===== config.mk =====
export PLATFORM = asap7
export DESIGN_NAME = mem_arbiter
export DESIGN_NICKNAME = d
export VERILOG_FILES = /design/src/rtl/mem_arbiter.sv
export SDC_FILE = /design/constraint.sdc
export NUM_CORES = 1
export LEC_CHECK = 0
export BUFFER_PORTS_ARGS = -buffer_cell BUFx4_ASAP7_75t_R
export CAP_MARGIN = 20
export CELL_PAD_IN_SITES_DETAIL_PLACEMENT = 1
export CELL_PAD_IN_SITES_GLOBAL_PLACEMENT = 1
export CORE_MARGIN = 1.5
export CORE_UTILIZATION = 18
export CORNER = BC
export DETAILED_ROUTE_END_ITERATION = 6
export GPL_TIMING_DRIVEN = 0
export PLACE_DENSITY_LB_ADDON = 0.1
export SLEW_MARGIN = 20
export SYNTH_ARGS = -nofsm -noshare
export SYNTH_HDL_FRONTEND = slang
export SYNTH_SLANG_ARGS = --single-unit

===== constraint.sdc =====
# times in ps, capacitances in fF
create_clock -name clk_i -period 210 [get_ports clk_i]
set_input_delay 42 -clock clk_i [delete_from_list [all_inputs] [get_ports clk_i]]
set_output_delay 42 -clock clk_i [all_outputs]
set_load 0.5 [all_outputs]

===== src/rtl/mem_arbiter.sv =====
// mem_arbiter: shares a single-port synchronous memory between an instruction
// fetch port and a load/store port. Grants are combinational from the
// same-cycle requests. The data port has priority, but a waiting fetch is
// granted once STARVE_LIMIT consecutive data grants have gone by.
// Read data returns exactly one cycle after the grant and is steered to the
// port that owned that grant.
//
// state       | meaning
// ------------+-----------------------------------------------------------
// OWN_NONE    | no access was granted last cycle; no response this cycle
// OWN_INSTR   | last cycle granted a fetch; mem_rdata_i goes to the instr port
// OWN_DATA_RD | last cycle granted a load; mem_rdata_i goes to the data port
// OWN_DATA_WR | last cycle granted a store; acknowledge with zero data
module mem_arbiter #(
  parameter int ADDRESS_WIDTH = 32,
  parameter int DATA_WIDTH    = 32,
  parameter int STARVE_LIMIT  = 4
) (
  input  logic                     clk_i,
  input  logic                     rst_i,
  input  logic                     instr_req_i,
  input  logic [ADDRESS_WIDTH-1:0] instr_addr_i,
  output logic                     instr_gnt_o,
  output logic                     instr_rvalid_o,
  output logic [DATA_WIDTH-1:0]    instr_rdata_o,
  input  logic                     data_req_i,
  input  logic                     data_we_i,
  input  logic [3:0]               data_be_i,
  input  logic [ADDRESS_WIDTH-1:0] data_addr_i,
  input  logic [DATA_WIDTH-1:0]    data_wdata_i,
  output logic                     data_gnt_o,
  output logic                     data_rvalid_o,
  output logic [DATA_WIDTH-1:0]    data_rdata_o,
  output logic                     mem_en_o,
  output logic                     mem_we_o,
  output logic [3:0]               mem_be_o,
  output logic [ADDRESS_WIDTH-1:0] mem_addr_o,
  output logic [DATA_WIDTH-1:0]    mem_wdata_o,
  input  logic [DATA_WIDTH-1:0]    mem_rdata_i
);

  localparam int CW = (STARVE_LIMIT < 1) ? 1 : $clog2(STARVE_LIMIT + 1);
  localparam logic [CW-1:0] LIMIT = CW'(STARVE_LIMIT);
  localparam logic [ADDRESS_WIDTH-1:0] BYTE_MASK = ADDRESS_WIDTH'(3);

  typedef enum logic [1:0] {
    OWN_NONE    = 2'd0,
    OWN_INSTR   = 2'd1,
    OWN_DATA_RD = 2'd2,
    OWN_DATA_WR = 2'd3
  } owner_e;

  owner_e        owner_q, owner_d;
  logic [CW-1:0] starve_q, starve_d;
  logic          instr_gnt, data_gnt;

  // Arbitration: data first unless the fetch has waited its limit; nothing during reset.
  always_comb begin
    instr_gnt = 1'b0;
    data_gnt  = 1'b0;
    if (!rst_i) begin
      if (instr_req_i && (!data_req_i || starve_q == LIMIT)) begin
        instr_gnt = 1'b1;
      end else if (data_req_i) begin
        data_gnt = 1'b1;
      end
    end
  end

  assign instr_gnt_o = instr_gnt;
  assign data_gnt_o  = data_gnt;
  assign mem_en_o    = instr_gnt | data_gnt;

  // Memory command for the granted port; all zero when idle.
  always_comb begin
    mem_we_o    = 1'b0;
    mem_be_o    = 4'h0;
    mem_addr_o  = '0;
    mem_wdata_o = '0;
    if (instr_gnt) begin
      mem_be_o   = 4'hF;
      mem_addr_o = instr_addr_i & ~BYTE_MASK;
    end else if (data_gnt) begin
      mem_we_o    = data_we_i;
      mem_be_o    = data_we_i ? data_be_i : 4'hF;
      mem_addr_o  = data_addr_i & ~BYTE_MASK;
      mem_wdata_o = data_wdata_i;
    end
  end

  // Next starve count and next response owner.
  always_comb begin
    starve_d = starve_q;
    if (instr_gnt || !instr_req_i) begin
      starve_d = '0;
    end else if (data_gnt && starve_q != LIMIT) begin
      starve_d = starve_q + CW'(1);
    end

    owner_d = OWN_NONE;
    if (instr_gnt) begin
      owner_d = OWN_INSTR;
    end else if (data_gnt) begin
      owner_d = data_we_i ? OWN_DATA_WR : OWN_DATA_RD;
    end
  end

  // Owner FSM and starve counter; reset drops any pending response.
  always_ff @(posedge clk_i) begin
    if (rst_i) begin
      owner_q  <= OWN_NONE;
      starve_q <= '0;
    end else begin
      owner_q  <= owner_d;
      starve_q <= starve_d;
    end
  end

  // Response steering; held silent while reset is asserted.
  always_comb begin
    instr_rvalid_o = 1'b0;
    instr_rdata_o  = '0;
    data_rvalid_o  = 1'b0;
    data_rdata_o   = '0;
    if (!rst_i) begin
      case (owner_q)
        OWN_INSTR: begin
          instr_rvalid_o = 1'b1;
          instr_rdata_o  = mem_rdata_i;
        end
        OWN_DATA_RD: begin
          data_rvalid_o = 1'b1;
          data_rdata_o  = mem_rdata_i;
        end
        OWN_DATA_WR: begin
          data_rvalid_o = 1'b1;
        end
        default: ;
      endcase
    end
  end

endmodule

===== asap7_excerpts/config.mk =====
# Some lines of asap7/config.mk
# The design's config.mk overrides what is set with ?=.
export DONT_USE_CELLS          = *x1p*_ASAP7* *xp*_ASAP7*
export DONT_USE_CELLS          += SDF* ICG*
export MIN_ROUTING_LAYER       ?= M2
export MIN_CLK_ROUTING_LAYER   ?= M4
export MAX_ROUTING_LAYER       ?= M7

===== asap7_excerpts/tech.lef =====
# Some lines of asap7/lef/asap7_tech_1x_201209.lef
LAYER M1
  TYPE ROUTING ;
  DIRECTION VERTICAL ;
  PITCH 0.036 ;
  WIDTH 0.018 ;
END M1
LAYER M2
  TYPE ROUTING ;
  DIRECTION HORIZONTAL ;
  WIDTH 0.018 ;
  PITCH 0.045 0.036 ;
END M2
LAYER M3
  TYPE ROUTING ;
  DIRECTION VERTICAL ;
  PITCH 0.036 ;
  WIDTH 0.018 ;
END M3
LAYER M4
  TYPE ROUTING ;
  DIRECTION HORIZONTAL ;
  PITCH 0.048 ;
  WIDTH 0.024 ;
END M4
LAYER M5
  TYPE ROUTING ;
  DIRECTION VERTICAL ;
  PITCH 0.048 ;
  WIDTH 0.024 ;
END M5
LAYER M6
  TYPE ROUTING ;
  DIRECTION HORIZONTAL ;
  PITCH 0.064 ;
  WIDTH 0.032 ;
END M6
LAYER M7
  TYPE ROUTING ;
  DIRECTION VERTICAL ;
  PITCH 0.064 ;
  WIDTH 0.032 ;
  TYPE ROUTING ;
  DIRECTION VERTICAL ;
END M7
# Some lines of asap7/lef/asap7sc7p5t_28_R_1x_220121a.lef
SITE asap7sc7p5t
  CLASS CORE ;
  SIZE 0.054 BY 0.270 ;
END asap7sc7p5t

===== asap7_excerpts/setRC.tcl =====
# Some lines of asap7/setRC.tcl
# Resistance in kohm and capacitance in fF, per um of wire. Final timing uses extracted values instead.
set_layer_rc -layer M2 -resistance 4.62311E-02 -capacitance 1.84542E-01
set_layer_rc -layer M3 -resistance 3.63251E-02 -capacitance 1.53955E-01
set_layer_rc -layer M4 -resistance 2.03083E-02 -capacitance 1.89434E-01
set_layer_rc -layer M5 -resistance 1.93005E-02 -capacitance 1.71593E-01
set_layer_rc -layer M6 -resistance 1.18619E-02 -capacitance 1.76146E-01
set_layer_rc -layer M7 -resistance 1.25311E-02 -capacitance 1.47030E-01
set_wire_rc -signal -resistance 3.23151E-02 -capacitance 1.73323E-01
set_wire_rc -clock -resistance 5.13971E-02 -capacitance 1.44549E-01

===== asap7_excerpts/cells.lib =====
/* An excerpt, not the whole library; the values are those that the flow read. Cells: for some kinds
   of gate, the type with the most instances after synthesis (run 1). It also covers part of the
   worst setup path after synthesis (run 1). Some of that path's arcs have their delay table, in
   full. The other tables are samples, cut to their first index points. All files have the units and
   conditions of the first. Everything else is left out. */
/* asap7/lib/NLDM/asap7sc7p5t_AO_RVT_FF_nldm_211120.lib.gz */
library (asap7sc7p5t_AO_RVT_FF_nldm_211120) {
  delay_model : table_lookup;
  capacitive_load_unit (1,ff);
  leakage_power_unit : "1pW";
  time_unit : "1ps";
  voltage_unit : "1V";
  nom_temperature : 0;
  nom_voltage : 0.77;
  operating_conditions (PVT_0P77V_0C) {
    process : 1;
    temperature : 0;
    voltage : 0.77;
  }
  cell (AO33x2_ASAP7_75t_R) {
    area : 0.1458;
    leakage_power () {
      value : 117.61;
    }
    pin (Y) {
      direction : output;
      function : "(A1 * A2 * A3) + (B1 * B2 * B3)";
    }
    pin (A1) {
      direction : input;
      capacitance : 0.545852;
      rise_capacitance : 0.540959;
      fall_capacitance : 0.545852;
    }
    pin (A2) {
      direction : input;
      capacitance : 0.48147;
      rise_capacitance : 0.48147;
      fall_capacitance : 0.478782;
    }
    pin (A3) {
      direction : input;
      capacitance : 0.514887;
      rise_capacitance : 0.514887;
      fall_capacitance : 0.511435;
    }
    pin (B1) {
      direction : input;
      capacitance : 0.579361;
      rise_capacitance : 0.578952;
      fall_capacitance : 0.579361;
    }
    pin (B2) {
      direction : input;
      capacitance : 0.521092;
      rise_capacitance : 0.521092;
      fall_capacitance : 0.514242;
    }
    pin (B3) {
      direction : input;
      capacitance : 0.542474;
      rise_capacitance : 0.542474;
      fall_capacitance : 0.534776;
    }
  }
}
/* asap7/lib/NLDM/asap7sc7p5t_INVBUF_RVT_FF_nldm_220122.lib.gz */
library (asap7sc7p5t_INVBUF_RVT_FF_nldm_211120) {
  lu_table_template (delay_template_7x7_x1) {
    variable_1 : input_net_transition;
    variable_2 : total_output_net_capacitance;
  }
  cell (BUFx2_ASAP7_75t_R) {
    area : 0.0729;
    leakage_power () {
      value : 86.9786;
    }
    pin (Y) {
      direction : output;
      function : "A";
    }
    pin (A) {
      direction : input;
      capacitance : 0.577042;
      rise_capacitance : 0.577042;
      fall_capacitance : 0.576706;
    }
  }
  cell (BUFx6f_ASAP7_75t_R) {
    area : 0.1458;
    pin (Y) {
      direction : output;
      function : "A";
      timing () {
        related_pin : "A";
        timing_sense : positive_unate;
        timing_type : combinational;
        cell_fall (delay_template_7x7_x1) {
          index_1 ("5, 10, 20, 40, 80, 160, 320");
          index_2 ("2.88, 5.76, 11.52, 23.04, 46.08, 92.16, 184.32");
          values ( \
            "11.6621, 13.293, 16.0337, 20.8956, 30.1405, 48.369, 84.7359", \
            "13.3651, 14.9841, 17.745, 22.5971, 31.841, 50.0699, 86.4332", \
            "16.4406, 18.0847, 20.795, 25.6444, 34.9128, 53.1437, 89.5148", \
            "20.8547, 22.59, 25.426, 30.38, 39.6808, 57.9089, 94.2168", \
            "27.0463, 28.9333, 31.9833, 37.1106, 46.4456, 64.7215, 101.006", \
            "35.7222, 37.8226, 41.1084, 46.4533, 55.8543, 74.0139, 110.301", \
            "48.2373, 50.5824, 54.2681, 60.1279, 69.7688, 87.9994, 124.265" \
          );
        }
      }
    }
    pin (A) {
      direction : input;
      capacitance : 1.33316;
      rise_capacitance : 1.33316;
      fall_capacitance : 1.32962;
    }
  }
  cell (INVx1_ASAP7_75t_R) {
    area : 0.04374;
    pin (Y) {
      direction : output;
      function : "!A";
      timing () {
        related_pin : "A";
        timing_sense : negative_unate;
        timing_type : combinational;
        cell_fall (delay_template_7x7_x1) {
          index_1 ("5, 10, 20, 40, 80, 160, 320");
          index_2 ("0.72, 1.44, 2.88, 5.76, 11.52, 23.04, 46.08");
          values ( \
            "4.69356, 6.37879, 9.72935, 16.3992, 29.7051, 56.2699, 109.458", \
            "5.91043, 7.93671, 11.3697, 17.9746, 31.2557, 57.8164, 110.967", \
            "7.4414, 10.1602, 14.3589, 21.2492, 34.4354, 61.0358, 114.182", \
            "9.35102, 13.0167, 18.6943, 27.2499, 40.9069, 67.4718, 120.526", \
            "11.6061, 16.525, 24.021, 35.6269, 53.035, 80.1167, 133.667", \
            "14.0438, 20.6049, 30.6629, 45.8437, 69.4384, 104.651, 159.314", \
            "15.9662, 24.7547, 38.2493, 58.9832, 90.5531, 137.12, 207.424" \
          );
        }
      }
    }
    pin (A) {
      direction : input;
      capacitance : 0.683716;
      rise_capacitance : 0.683678;
      fall_capacitance : 0.683716;
    }
  }
}
/* asap7/lib/NLDM/asap7sc7p5t_SIMPLE_RVT_FF_nldm_211120.lib.gz */
library (asap7sc7p5t_SIMPLE_RVT_FF_nldm_250407) {
  power_lut_template (power_template_7x7) {
    variable_1 : input_transition_time;
    variable_2 : total_output_net_capacitance;
  }
  cell (AND3x1_ASAP7_75t_R) {
    area : 0.08748;
    cell_leakage_power : 64.4823;
    leakage_power () {
      value : 64.4823;
    }
    pin (Y) {
      direction : output;
      function : "(A * B * C)";
      internal_power () {
        related_pin : "C";
        rise_power (power_template_7x7) {
          index_1 ("5, 10");
          index_2 ("0.72, 1.44, 2.88");
          values ( \
            "0.362125, 0.371959, 0.383826", \
            "0.351447, 0.361175, 0.373079" \
          );
        }
      }
    }
    pin (A) {
      direction : input;
      capacitance : 0.653322;
      rise_capacitance : 0.652422;
      fall_capacitance : 0.653322;
    }
    pin (B) {
      direction : input;
      capacitance : 0.612447;
      rise_capacitance : 0.612447;
      fall_capacitance : 0.601276;
    }
    pin (C) {
      direction : input;
      capacitance : 0.645417;
      rise_capacitance : 0.645417;
      fall_capacitance : 0.633478;
    }
  }
}
/* asap7/lib/NLDM/asap7sc7p5t_SEQ_RVT_FF_nldm_220123.lib */
library (asap7sc7p5t_SEQ_RVT_FF_nldm_220123) {
  lu_table_template (delay_template_7x7) {
    variable_1 : input_net_transition;
    variable_2 : total_output_net_capacitance;
  }
  cell (DFFHQNx1_ASAP7_75t_R) {
    area : 0.2916;
    pin (QN) {
      direction : output;
      function : "IQN";
      timing () {
        related_pin : "CLK";
        timing_sense : non_unate;
        timing_type : rising_edge;
        cell_rise (delay_template_7x7) {
          index_1 ("5, 10, 20, 40, 80, 160, 320");
          index_2 ("0.72, 1.44, 2.88, 5.76, 11.52, 23.04, 46.08");
          values ( \
            "33.7549, 37.0862, 42.5329, 51.6495, 67.6078, 98.0141, 158.312", \
            "35.3278, 38.6193, 44.0722, 53.2093, 69.1807, 99.5755, 159.863", \
            "37.8917, 41.225, 46.6707, 55.7888, 71.7458, 102.15, 162.447", \
            "41.5975, 44.9369, 50.3807, 59.4977, 75.4545, 105.863, 166.15", \
            "46.4214, 49.7606, 55.2055, 64.3239, 80.2705, 110.691, 170.977", \
            "52.6827, 56.0193, 61.4665, 70.5944, 86.5556, 116.977, 177.287", \
            "60.1412, 63.481, 68.9239, 78.0464, 94.0076, 124.42, 184.711" \
          );
        }
      }
    }
    pin (CLK) {
      direction : input;
      capacitance : 0.52201;
      rise_capacitance : 0.517449;
      fall_capacitance : 0.52201;
    }
    pin (D) {
      direction : input;
      capacitance : 0.62135;
      rise_capacitance : 0.62135;
      fall_capacitance : 0.619256;
    }
    ff (IQN,IQNN) {
      clocked_on : "CLK";
      next_state : "!D";
    }
  }
}

After elaboration in Yosys (flattened, before gate mapping):

Cells that the tools add are included.

* multiplexer cells: 25
* add/subtract/negate cells: 1
* bitwise operators: 2
* equality and inequality tests: 5
* reduce and logical (&&, ||, !) cells: 9

Operator list (count)
* two-way mux 32 bit: 8
* two-way mux 1 bit: 14
* two-way mux 4 bit: 3
* equality test 2 bit, second input constant: 2
* OR reduction 2 bit: 2
* adder 3 x 1 -> 3 bit, second input constant: 1
* equality test 3 bit, second input constant: 1
* != test 3 bit, second input constant: 1
* OR reduction 3 bit: 1
* equality test 2 x 1 -> 1 bit, second input constant: 1
* logical AND 1 bit: 2
* logical NOT 1 bit: 2
* logical OR 1 bit: 2
* NOT 1 bit: 1
* OR 1 bit: 1

* input bits: 137
* bits in registers: 5
* logic and storage cells: 45
* output and inout port bits: 138

Longest topological paths before layout:

Gate-level depths: netlist (run 1).

* depth after elaboration: 7
* mapped depth: 5
* gate-level depth less buffers: 3

Worst setup path after synthesis (run 1):

No wires, ideal clock.

* path kind: register to output
* start: register starve_q[0]
* end: output data_gnt_o
* slack: 25.1 ps
* required time: 168.0 ps
* cell stages (with the launch flop): 6
* arrival: 142.9 ps
* buffers on the path: 2
* cells stage by stage: DFFHQNx1 INVx1 OR4x2 BUFx6f BUFx6f AND2x2

* cells in the longest elaborated chain, start to end: 5

Ends and longest elaborated chain
* start, declared: line 54 `logic [CW-1:0] starve_q, starve_d;`
* start signal, assigned: line 115 `starve_q <= starve_d;`
* equality test 3 bit: line 62 `if (instr_req_i && (!data_req_i || starve_q == LIMIT)) begin`
* logical OR 1 bit: line 62
* logical AND 1 bit: line 62
* two-way mux 1 bit: line 62
* two-way mux 1 bit: line 61 `if (!rst_i) begin`
* end, declared: line 31 `output logic data_gnt_o,`

No other way between the ends.

Worst setup path after layout (run 1):

* start: register starve_q[1]
* end: output mem_addr_o[24]

* cells in the longest elaborated chain, start to end: 7
* elaborated cells on any way between the ends: 9
* those cells by class: 1 x eq/ne; 6 x mux; 2 x reduce/logical

Ends and longest elaborated chain
* equality test 3 bit (*): line 62
* logical OR 1 bit (*): line 62
* logical AND 1 bit (*): line 62
* two-way mux 1 bit: line 62
* two-way mux 1 bit: line 61
* two-way mux 32 bit: line 83 `end else if (data_gnt) begin`
* two-way mux 32 bit (*): line 80 `if (instr_gnt) begin`
* end, declared: line 37 `output logic [ADDRESS_WIDTH-1:0] mem_addr_o,`

Mark *: on every way between the ends. The rest lies on a longest branch, timed or not.

Cells and area after synthesis (run 1), for the excerpt's cell types:

Cells by type
* AND3x1: count 60, total area 5.249 um^2
* AO33x2: count 30, total area 4.374 um^2
* BUFx2: count 27, total area 1.968 um^2
* INVx1: count 10, total area 0.437 um^2
* DFFHQNx1: count 5, total area 1.458 um^2
* BUFx6f: count 5, total area 0.729 um^2
* other types (13): count 65, total area 6.196 um^2
* total: count 202, total area 20.412 um^2

Cell delays on the worst setup path before layout (run 1):

No wires, ideal clock.

* path kind: register to output
* launch clock arrival: 0.0 ps

Arc by arc
* DFFHQNx1: timing arc CLK -> QN, edges rise -> rise, input transition 0.0 ps, fanout 4, load 3.40 fF, arc delay 42.6 ps, arrival at the output 42.6 ps
* INVx1: timing arc A -> Y, edges rise -> fall, input transition 28.8 ps, fanout 2, load 1.22 fF, arc delay 10.4 ps, arrival at the output 53.1 ps
* OR4x2: timing arc B -> Y, edges fall -> fall, input transition 12.7 ps, fanout 6, load 6.47 fF, arc delay 41.0 ps, arrival at the output 94.0 ps
* BUFx6f: timing arc A -> Y, edges fall -> fall, input transition 25.1 ps, fanout 10, load 5.96 fF, arc delay 19.3 ps, arrival at the output 113.4 ps
* BUFx6f: timing arc A -> Y, edges fall -> fall, input transition 9.0 ps, fanout 10, load 6.28 fF, arc delay 14.9 ps, arrival at the output 128.3 ps
* AND2x2: timing arc B -> Y, edges fall -> fall, input transition 8.8 ps, fanout 2, load 1.12 fF, arc delay 14.7 ps, arrival at the output 142.9 ps

* arrival: 142.9 ps
* required time: 168.0 ps
* slack: 25.1 ps

==> results.txt, run 1 <==
Port Buf Inserts: 267
worst hold stages: 2
htree depth: 1
sw frac: 0.258
Reg power frac: 0.102
M4 Track Usage GR: 0.0894
later-pin clock latency in the skew report: 28 ps
Antenna Cells: 0
clock share of power: 0.181
1st-pass router iterations: 3
GRT M2 Usage: 0.156
CP Max Fanout: 6
status: finished with violations
CTS Buffer Depth: 2
Static Leak: 0.0467 µW
gr busiest metal: M2
# nets final: 631
drt drc: 0
Worst Min Path Start: data_req_i
CTS Buf Count: 3
Gate power share: 0.717
Hold EP: starve_q[1]$_SDFFE_PP0P_
critical path's top delay family: buffers and inverters
synth unique cells: 19
Tightest Pin Transition: 29.8 ps
Worst setup EP type: output port
Clock Skew: 2.21 ps
critical path's most frequent cell: BUFx6f
fmax: 4330 MHz
routed via count: 3469
area grow syn2layout: 173%
area of the die: 186 µm²
FF+latch count, synth: 5
PwrDens: 6780 nW/µm²
share of the clock period used by the worst path: 1.10
first-pass GRT wire length: 2.07 mm
Clock Pin Slew Worst Setup and Hold Paths: 11 ps
CP Class: flop to output port
Fillers: 802
number of DRC markers in iteration 0: 46
num rows: 38
multi-input logic area: 16.2 µm²
max_slew headroom: 0.907
Syn Std Cell Area: 20.4 µm²
Startpoint Class: flop
CTS tree: done
maximum VDD drop: 2.19 mV
Final Critical Period: 231 ps
gr usage total: 0.0884
setup ws final: -21.2 ps
Die X: 13.6 µm
Vert. Die Dim: 13.6 µm
Mapped Avg Cell Area: 0.101 µm²
unrepaired setup endpoints after global routing: yes
Starting Density: 0.188
dpl hpwl: 1.21 mm
final core utilization: 0.514
flop-to-flop setup slack: 49 ps
max_cap viols: 0
grt total ovfl: 0
critical path data arrival time: 189 ps
cell count after synthesis: 202
largest net degree at the start of global routing: 11
gpl congestion: 0.551
crit-path cells: INVx2 > OR4x2 > BUFx6f > AO33x2 > BUFx6f
net switching power figure: 97.5 µW
Crit path required time: 168 ps
Fin. Hold Viols: 0
fin. max-slew vios: 0
CTS root buf: BUFx2
DR WL/cell: 2.52 µm
GR Util M3: 0.147
Buf/Inv on CP: 3
area post-placement: 49.9 µm²
cell count of the worst reg-to-reg path: 6
cell area after layout: 55.8 µm²
register area: 1.49 µm²
Yosys warnings: 1
max incr delay on CP: 43 ps
R2R Path Start: starve_q[1]$_SDFFE_PP0P_
Hold Path Class: input port to flop
Seq/Total Area, Yosys: 0.0714
failing checks: setup timing
Core ar.: 109 µm²
residual antenna-violating net count after detailed routing: 0
final wirelength: 1.44 mm
internal power: 281 µW
clk sinks: 5
Via density: 6.10
final setup vio count: 68
vias in the first global route: 3613
share of cells above drive strength 1: 0.832
FF-to-FF End: owner_q[1]$_SDFF_PP0_
Ports: 275
Critical-path top delay cell: OR4x2
cells in the mapped netlist (all sizes together):
| cell | number | share of area |
|---|---|---|
| OR4 | 1 | 0.0057 |
| AO32 | 5 | 0.029 |
| TIELO | 1 | 0.0021 |
| DFFHQN | 5 | 0.071 |
| AO33 | 30 | 0.21 |
| XOR2 | 1 | 0.0079 |
| OA21 | 2 | 0.010 |
| BUF | 33 | 0.14 |
| NAND2 | 4 | 0.017 |
| NOR2 | 1 | 0.0043 |
| AND3 | 69 | 0.30 |
| OA211 | 1 | 0.0057 |
| INV | 11 | 0.024 |
| AO31 | 1 | 0.011 |
| AND2 | 37 | 0.16 |
layout by cell type (no fill, tap or decap), types with 3 or more instances in the layout:
| cell type | synthesis | final |
|---|---|---|
| NAND2x1 | 4 | 4 |
| BUFx2 | 27 | 21 |
| AND2x2 | 37 | 35 |
| INVx1 | 10 | 9 |
| BUFx4f | 0 | 34 |
| BUFx4 | 0 | 198 |
| AO32x1 | 5 | 5 |
| BUFx6f | 5 | 57 |
| BUFx3 | 1 | 9 |
| DFFHQNx1 | 5 | 3 |
| AO33x2 | 30 | 30 |
| AND3x1 | 60 | 59 |
| AND3x2 | 9 | 9 |
worst max path at each step:
stage / depth (start not counted) / from / slack (ps) / endpoint
floorplan: 5 / starve_q[0]$_SDFFE_PP0P_ / 25 / data_gnt_o
global placement: 7 / rst_i / -16 / mem_wdata_o[27]
detailed placement: 7 / rst_i / -17 / mem_addr_o[13]
CTS: 5 / starve_q[1]$_SDFFE_PP0P_ / -23 / mem_addr_o[24]
global route: 5 / starve_q[1]$_SDFFE_PP0P_ / -26 / mem_addr_o[24]
finish: 5 / starve_q[1]$_SDFFE_PP0P_ / -21 / mem_addr_o[24]
kinds of logic (layout without fill, tap and decap cells):
| logic type | count (synthesis) | after routing | synth area share |
|---|---|---|---|
| AOI/OAI and AO/OA | 39 | 40 | 0.270 |
| DFF | 5 | 5 | 0.0714 |
| buffers and inverters | 44 | 332 | 0.161 |
| other | 1 | 2 | 0.00214 |
| xor gates and xnor gates | 1 | 1 | 0.00786 |
| and+or+nand+nor | 112 | 113 | 0.488 |
stage by stage:
stage / total power [µW] / worst slack (ps) / hold WS [ps] / setup TNS, ps / cells
3_5_place_dp: 284 / -16.9 / 59.7 / -547 / 546
3_3_place_gp: 282 / -15.6 / 58.5 / -512 / 546
2_1_floorplan: 114 / 25.1 / 41.5 / 0 / 203
4_1_cts: 377 / -23.0 / 33.1 / -1006 / 566
5_1_grt: 391 / -26.4 / 32.6 / -1332 / 569
6_report: 378 / -21.2 / 33.0 / -945 / 569
layer usage:
metal	share of wire	wire (µm)
M7	0	0
M6	0	0
M3	0.37	530
M4	0.21	306
M5	0.096	138
M2	0.32	462
timing repair:
| action | in CTS | in global routing |
|---|---|---|
| setup endpoints to repair | 98 | 98 |
| cloned | 9 | 2 |
| setup buffers | 7 | 1 |
| gates resized for setup | 149 | 6 |
| hold buffers | 0 | 0 |
| hold endpoints to repair | 0 | 0 |
| pin swaps | 49 | 16 |
layout make-up:
class / instances / share of cell area
multi-input cells: 154 / 0.290
clock buffers: 4 / 0.00810
well taps: 76 / 0.0397
inverters: 11 / 0.00914
tie cells: 2 / 0.00157
repair buffers: 284 / 0.562
flip-flops and latches: 5 / 0.0266
plain buffers: 33 / 0.0622
power by group through the flow:
stage | combinational, µW | clock (µW) | sequential (µW)
after floorplan | 74.7 | 0 | 39.6
after global placement | 242 | 0 | 39.8
after detailed placement | 244 | 0 | 39.9
after CTS | 270 | 68.3 | 38.8
after global routing | 282 | 70.3 | 38.8
final | 271 | 68.3 | 38.7
sequential cells by signal, indices dropped and copies added, names as in the netlist:
| name | count |
|---|---|
| owner_q | 2 |
| starve_q | 3 |
Note: power is estimated with default switching activity, not from simulation.
==> run 2: changes to the inputs <==
--- a/config.mk
+++ b/config.mk
@@ -9,7 +9,6 @@
 export CAP_MARGIN = 20
 export CELL_PAD_IN_SITES_DETAIL_PLACEMENT = 1
 export CELL_PAD_IN_SITES_GLOBAL_PLACEMENT = 1
-export CORE_MARGIN = 1.5
 export CORE_UTILIZATION = 18
 export CORNER = BC
 export DETAILED_ROUTE_END_ITERATION = 6
==> run 2 against run 1 <==
Effect of this change:
- the run still ends with setup timing unresolved
- first-iteration DRC count up 11%
- worst setup slack better by 2.8 ps
- count of clock-buffer cells in the layout unchanged
==> results.txt, run 2 (synthesis gave the netlist of run 1 again) <==
Clock Pin Slew Worst Setup and Hold Paths: 10 ps
largest registers: starve_q: 3 flops, owner_q: 2 flops
dpl ws: -17.5 ps
CTS Buffer Depth: 2
DRT M2 WL: 422 µm
Top reg by flops: starve_q
crit-path cells: INVx2 > OR4x2 > BUFx6f > AO33x2 > BUFx6f
Hold Path Class: input port to flop
final core utilization: 0.497
gr usage total: 0.0924
Worst setup EP type: output port
multi-input logic area: 15.8 µm²
Critical-path top delay cell: OR4x2
drt drc: 0
Crit path required time: 168 ps
Largest register FFs: 3
max_slew headroom: 0.899
GRT M2 Usage: 0.185
CTS tree: done
fin. max-slew vios: 0
most common cell after layout, fill and taps aside: BUFx4
Core ar.: 111 µm²
number of DRC markers in iteration 0: 51
area grow syn2layout: 171%
worst hold stages: 2
CTS Buf Count: 3
CP Max Fanout: 6
grt total ovfl: 0
Ports: 275
Starting Density: 0.183
later-pin clock latency in the skew report: 26 ps
wire length on M3: 511 µm
Via density: 6.06
register area: 1.47 µm²
dpl hpwl: 1.05 mm
CP Class: flop to output port
share of cells above drive strength 1: 0.830
gr busiest metal: M2
Fillers: 862
maximum VDD drop: 1.74 mV
unrepaired setup endpoints after global routing: yes
routed length on M4: 238 µm
Port Buf Inserts: 267
vias in the first global route: 3536
Final Critical Period: 228 ps
critical path data arrival time: 186 ps
clk sinks: 5
failing checks: setup timing
Static Leak: 0.0463 µW
1st-pass router iterations: 4
cell count of the worst reg-to-reg path: 6
setup ws final: -18.4 ps
area of the die: 160 µm²
hold_buf cts: 0
final wirelength: 1.27 mm
Antenna Cells: 0
M4 Track Usage GR: 0.0793
routed via count: 3471
Fin. Hold Viols: 0
PwrDens: 6250 nW/µm²
status: finished with violations
Startpoint Class: flop
max incr delay on CP: 44 ps
residual antenna-violating net count after detailed routing: 0
htree depth: 1
gpl congestion: 0.561
GR Util M3: 0.156
num rows: 39
# nets final: 633
DR WL/cell: 2.21 µm
Vert. Die Dim: 12.6 µm
critical path's most frequent cell: BUFx6f
Clock Skew: 1.18 ps
most frequent cells in the layout: 199 x BUFx4, 59 x AND3x1, 53 x BUFx6f
Die X: 12.6 µm
fmax: 4380 MHz
CTS root buf: BUFx2
max_cap viols: 0
first-pass GRT wire length: 1.94 mm
largest net degree at the start of global routing: 11
final setup vio count: 68
share of the clock period used by the worst path: 1.09
Tightest Pin Transition: 32.3 ps
## run 2: critical path: cells and delay by family, from the launching register on
family                 cells  cell delay [ps]
buffers and inverters      3               42
DFF                        1               42
and+or+nand+nor            1               44
AOI/OAI and AO/OA          1               30
## run 2: layout make-up
class	instances	share of cell area
timing repair buffer	287	0.570
clock buffer	4	0.00527
inverter	11	0.00922
multi-input combinational	153	0.286
tap	78	0.0411
buffer	33	0.0603
sequential	5	0.0266
tie	2	0.00158
## run 2: what timing repair did
item / CTS / global route
setup buffers: 9 / 4
setup endpoints to repair: 98 / 89
cloned: 7 / 2
gates resized for setup: 134 / 11
pin swaps: 43 / 25
## run 2: per-layer routing
layer / vias to the layer above / part of all wire
M1: 1359 / -
M2: 1670 / 0.33
M3: 331 / 0.40
M4: 111 / 0.19
M5: 0 / 0.075
M6: 0 / 0
M7: - / 0
## run 2: per-stage QoR
| step | hold slack, ps | TNS [ps] | cells | total power [µW] | instance area (µm²) |
|---|---|---|---|---|---|
| after floorplan | 41.5 | 0 | 203 | 114 | 20.5 |
| after global placement | 58.5 | -524 | 548 | 281 | 50.0 |
| after detailed placement | 58.5 | -543 | 548 | 282 | 50.0 |
| after CTS | 34.4 | -844 | 568 | 345 | 54.6 |
| after global routing | 33.9 | -1172 | 573 | 359 | 55.4 |
| final | 34.5 | -811 | 573 | 346 | 55.4 |
## run 2: final timing paths
path | slack [ps] | start | endpoint
max | -18 | starve_q[0]$_SDFFE_PP0P_ | mem_addr_o[20]
min | 35 | data_req_i | starve_q[1]$_SDFFE_PP0P_
max reg2reg | 49 | starve_q[0]$_SDFFE_PP0P_ | owner_q[1]$_SDFF_PP0_
min reg2reg | 68 | starve_q[0]$_SDFFE_PP0P_ | starve_q[0]$_SDFFE_PP0P_
## run 2: where the power goes
group / internal, µW / total, µW / switching [µW]
sequential: 37.5 / 38.4 / 0.900
combinational: 191 / 267 / 76.1
clock: 25.0 / 40.8 / 15.8
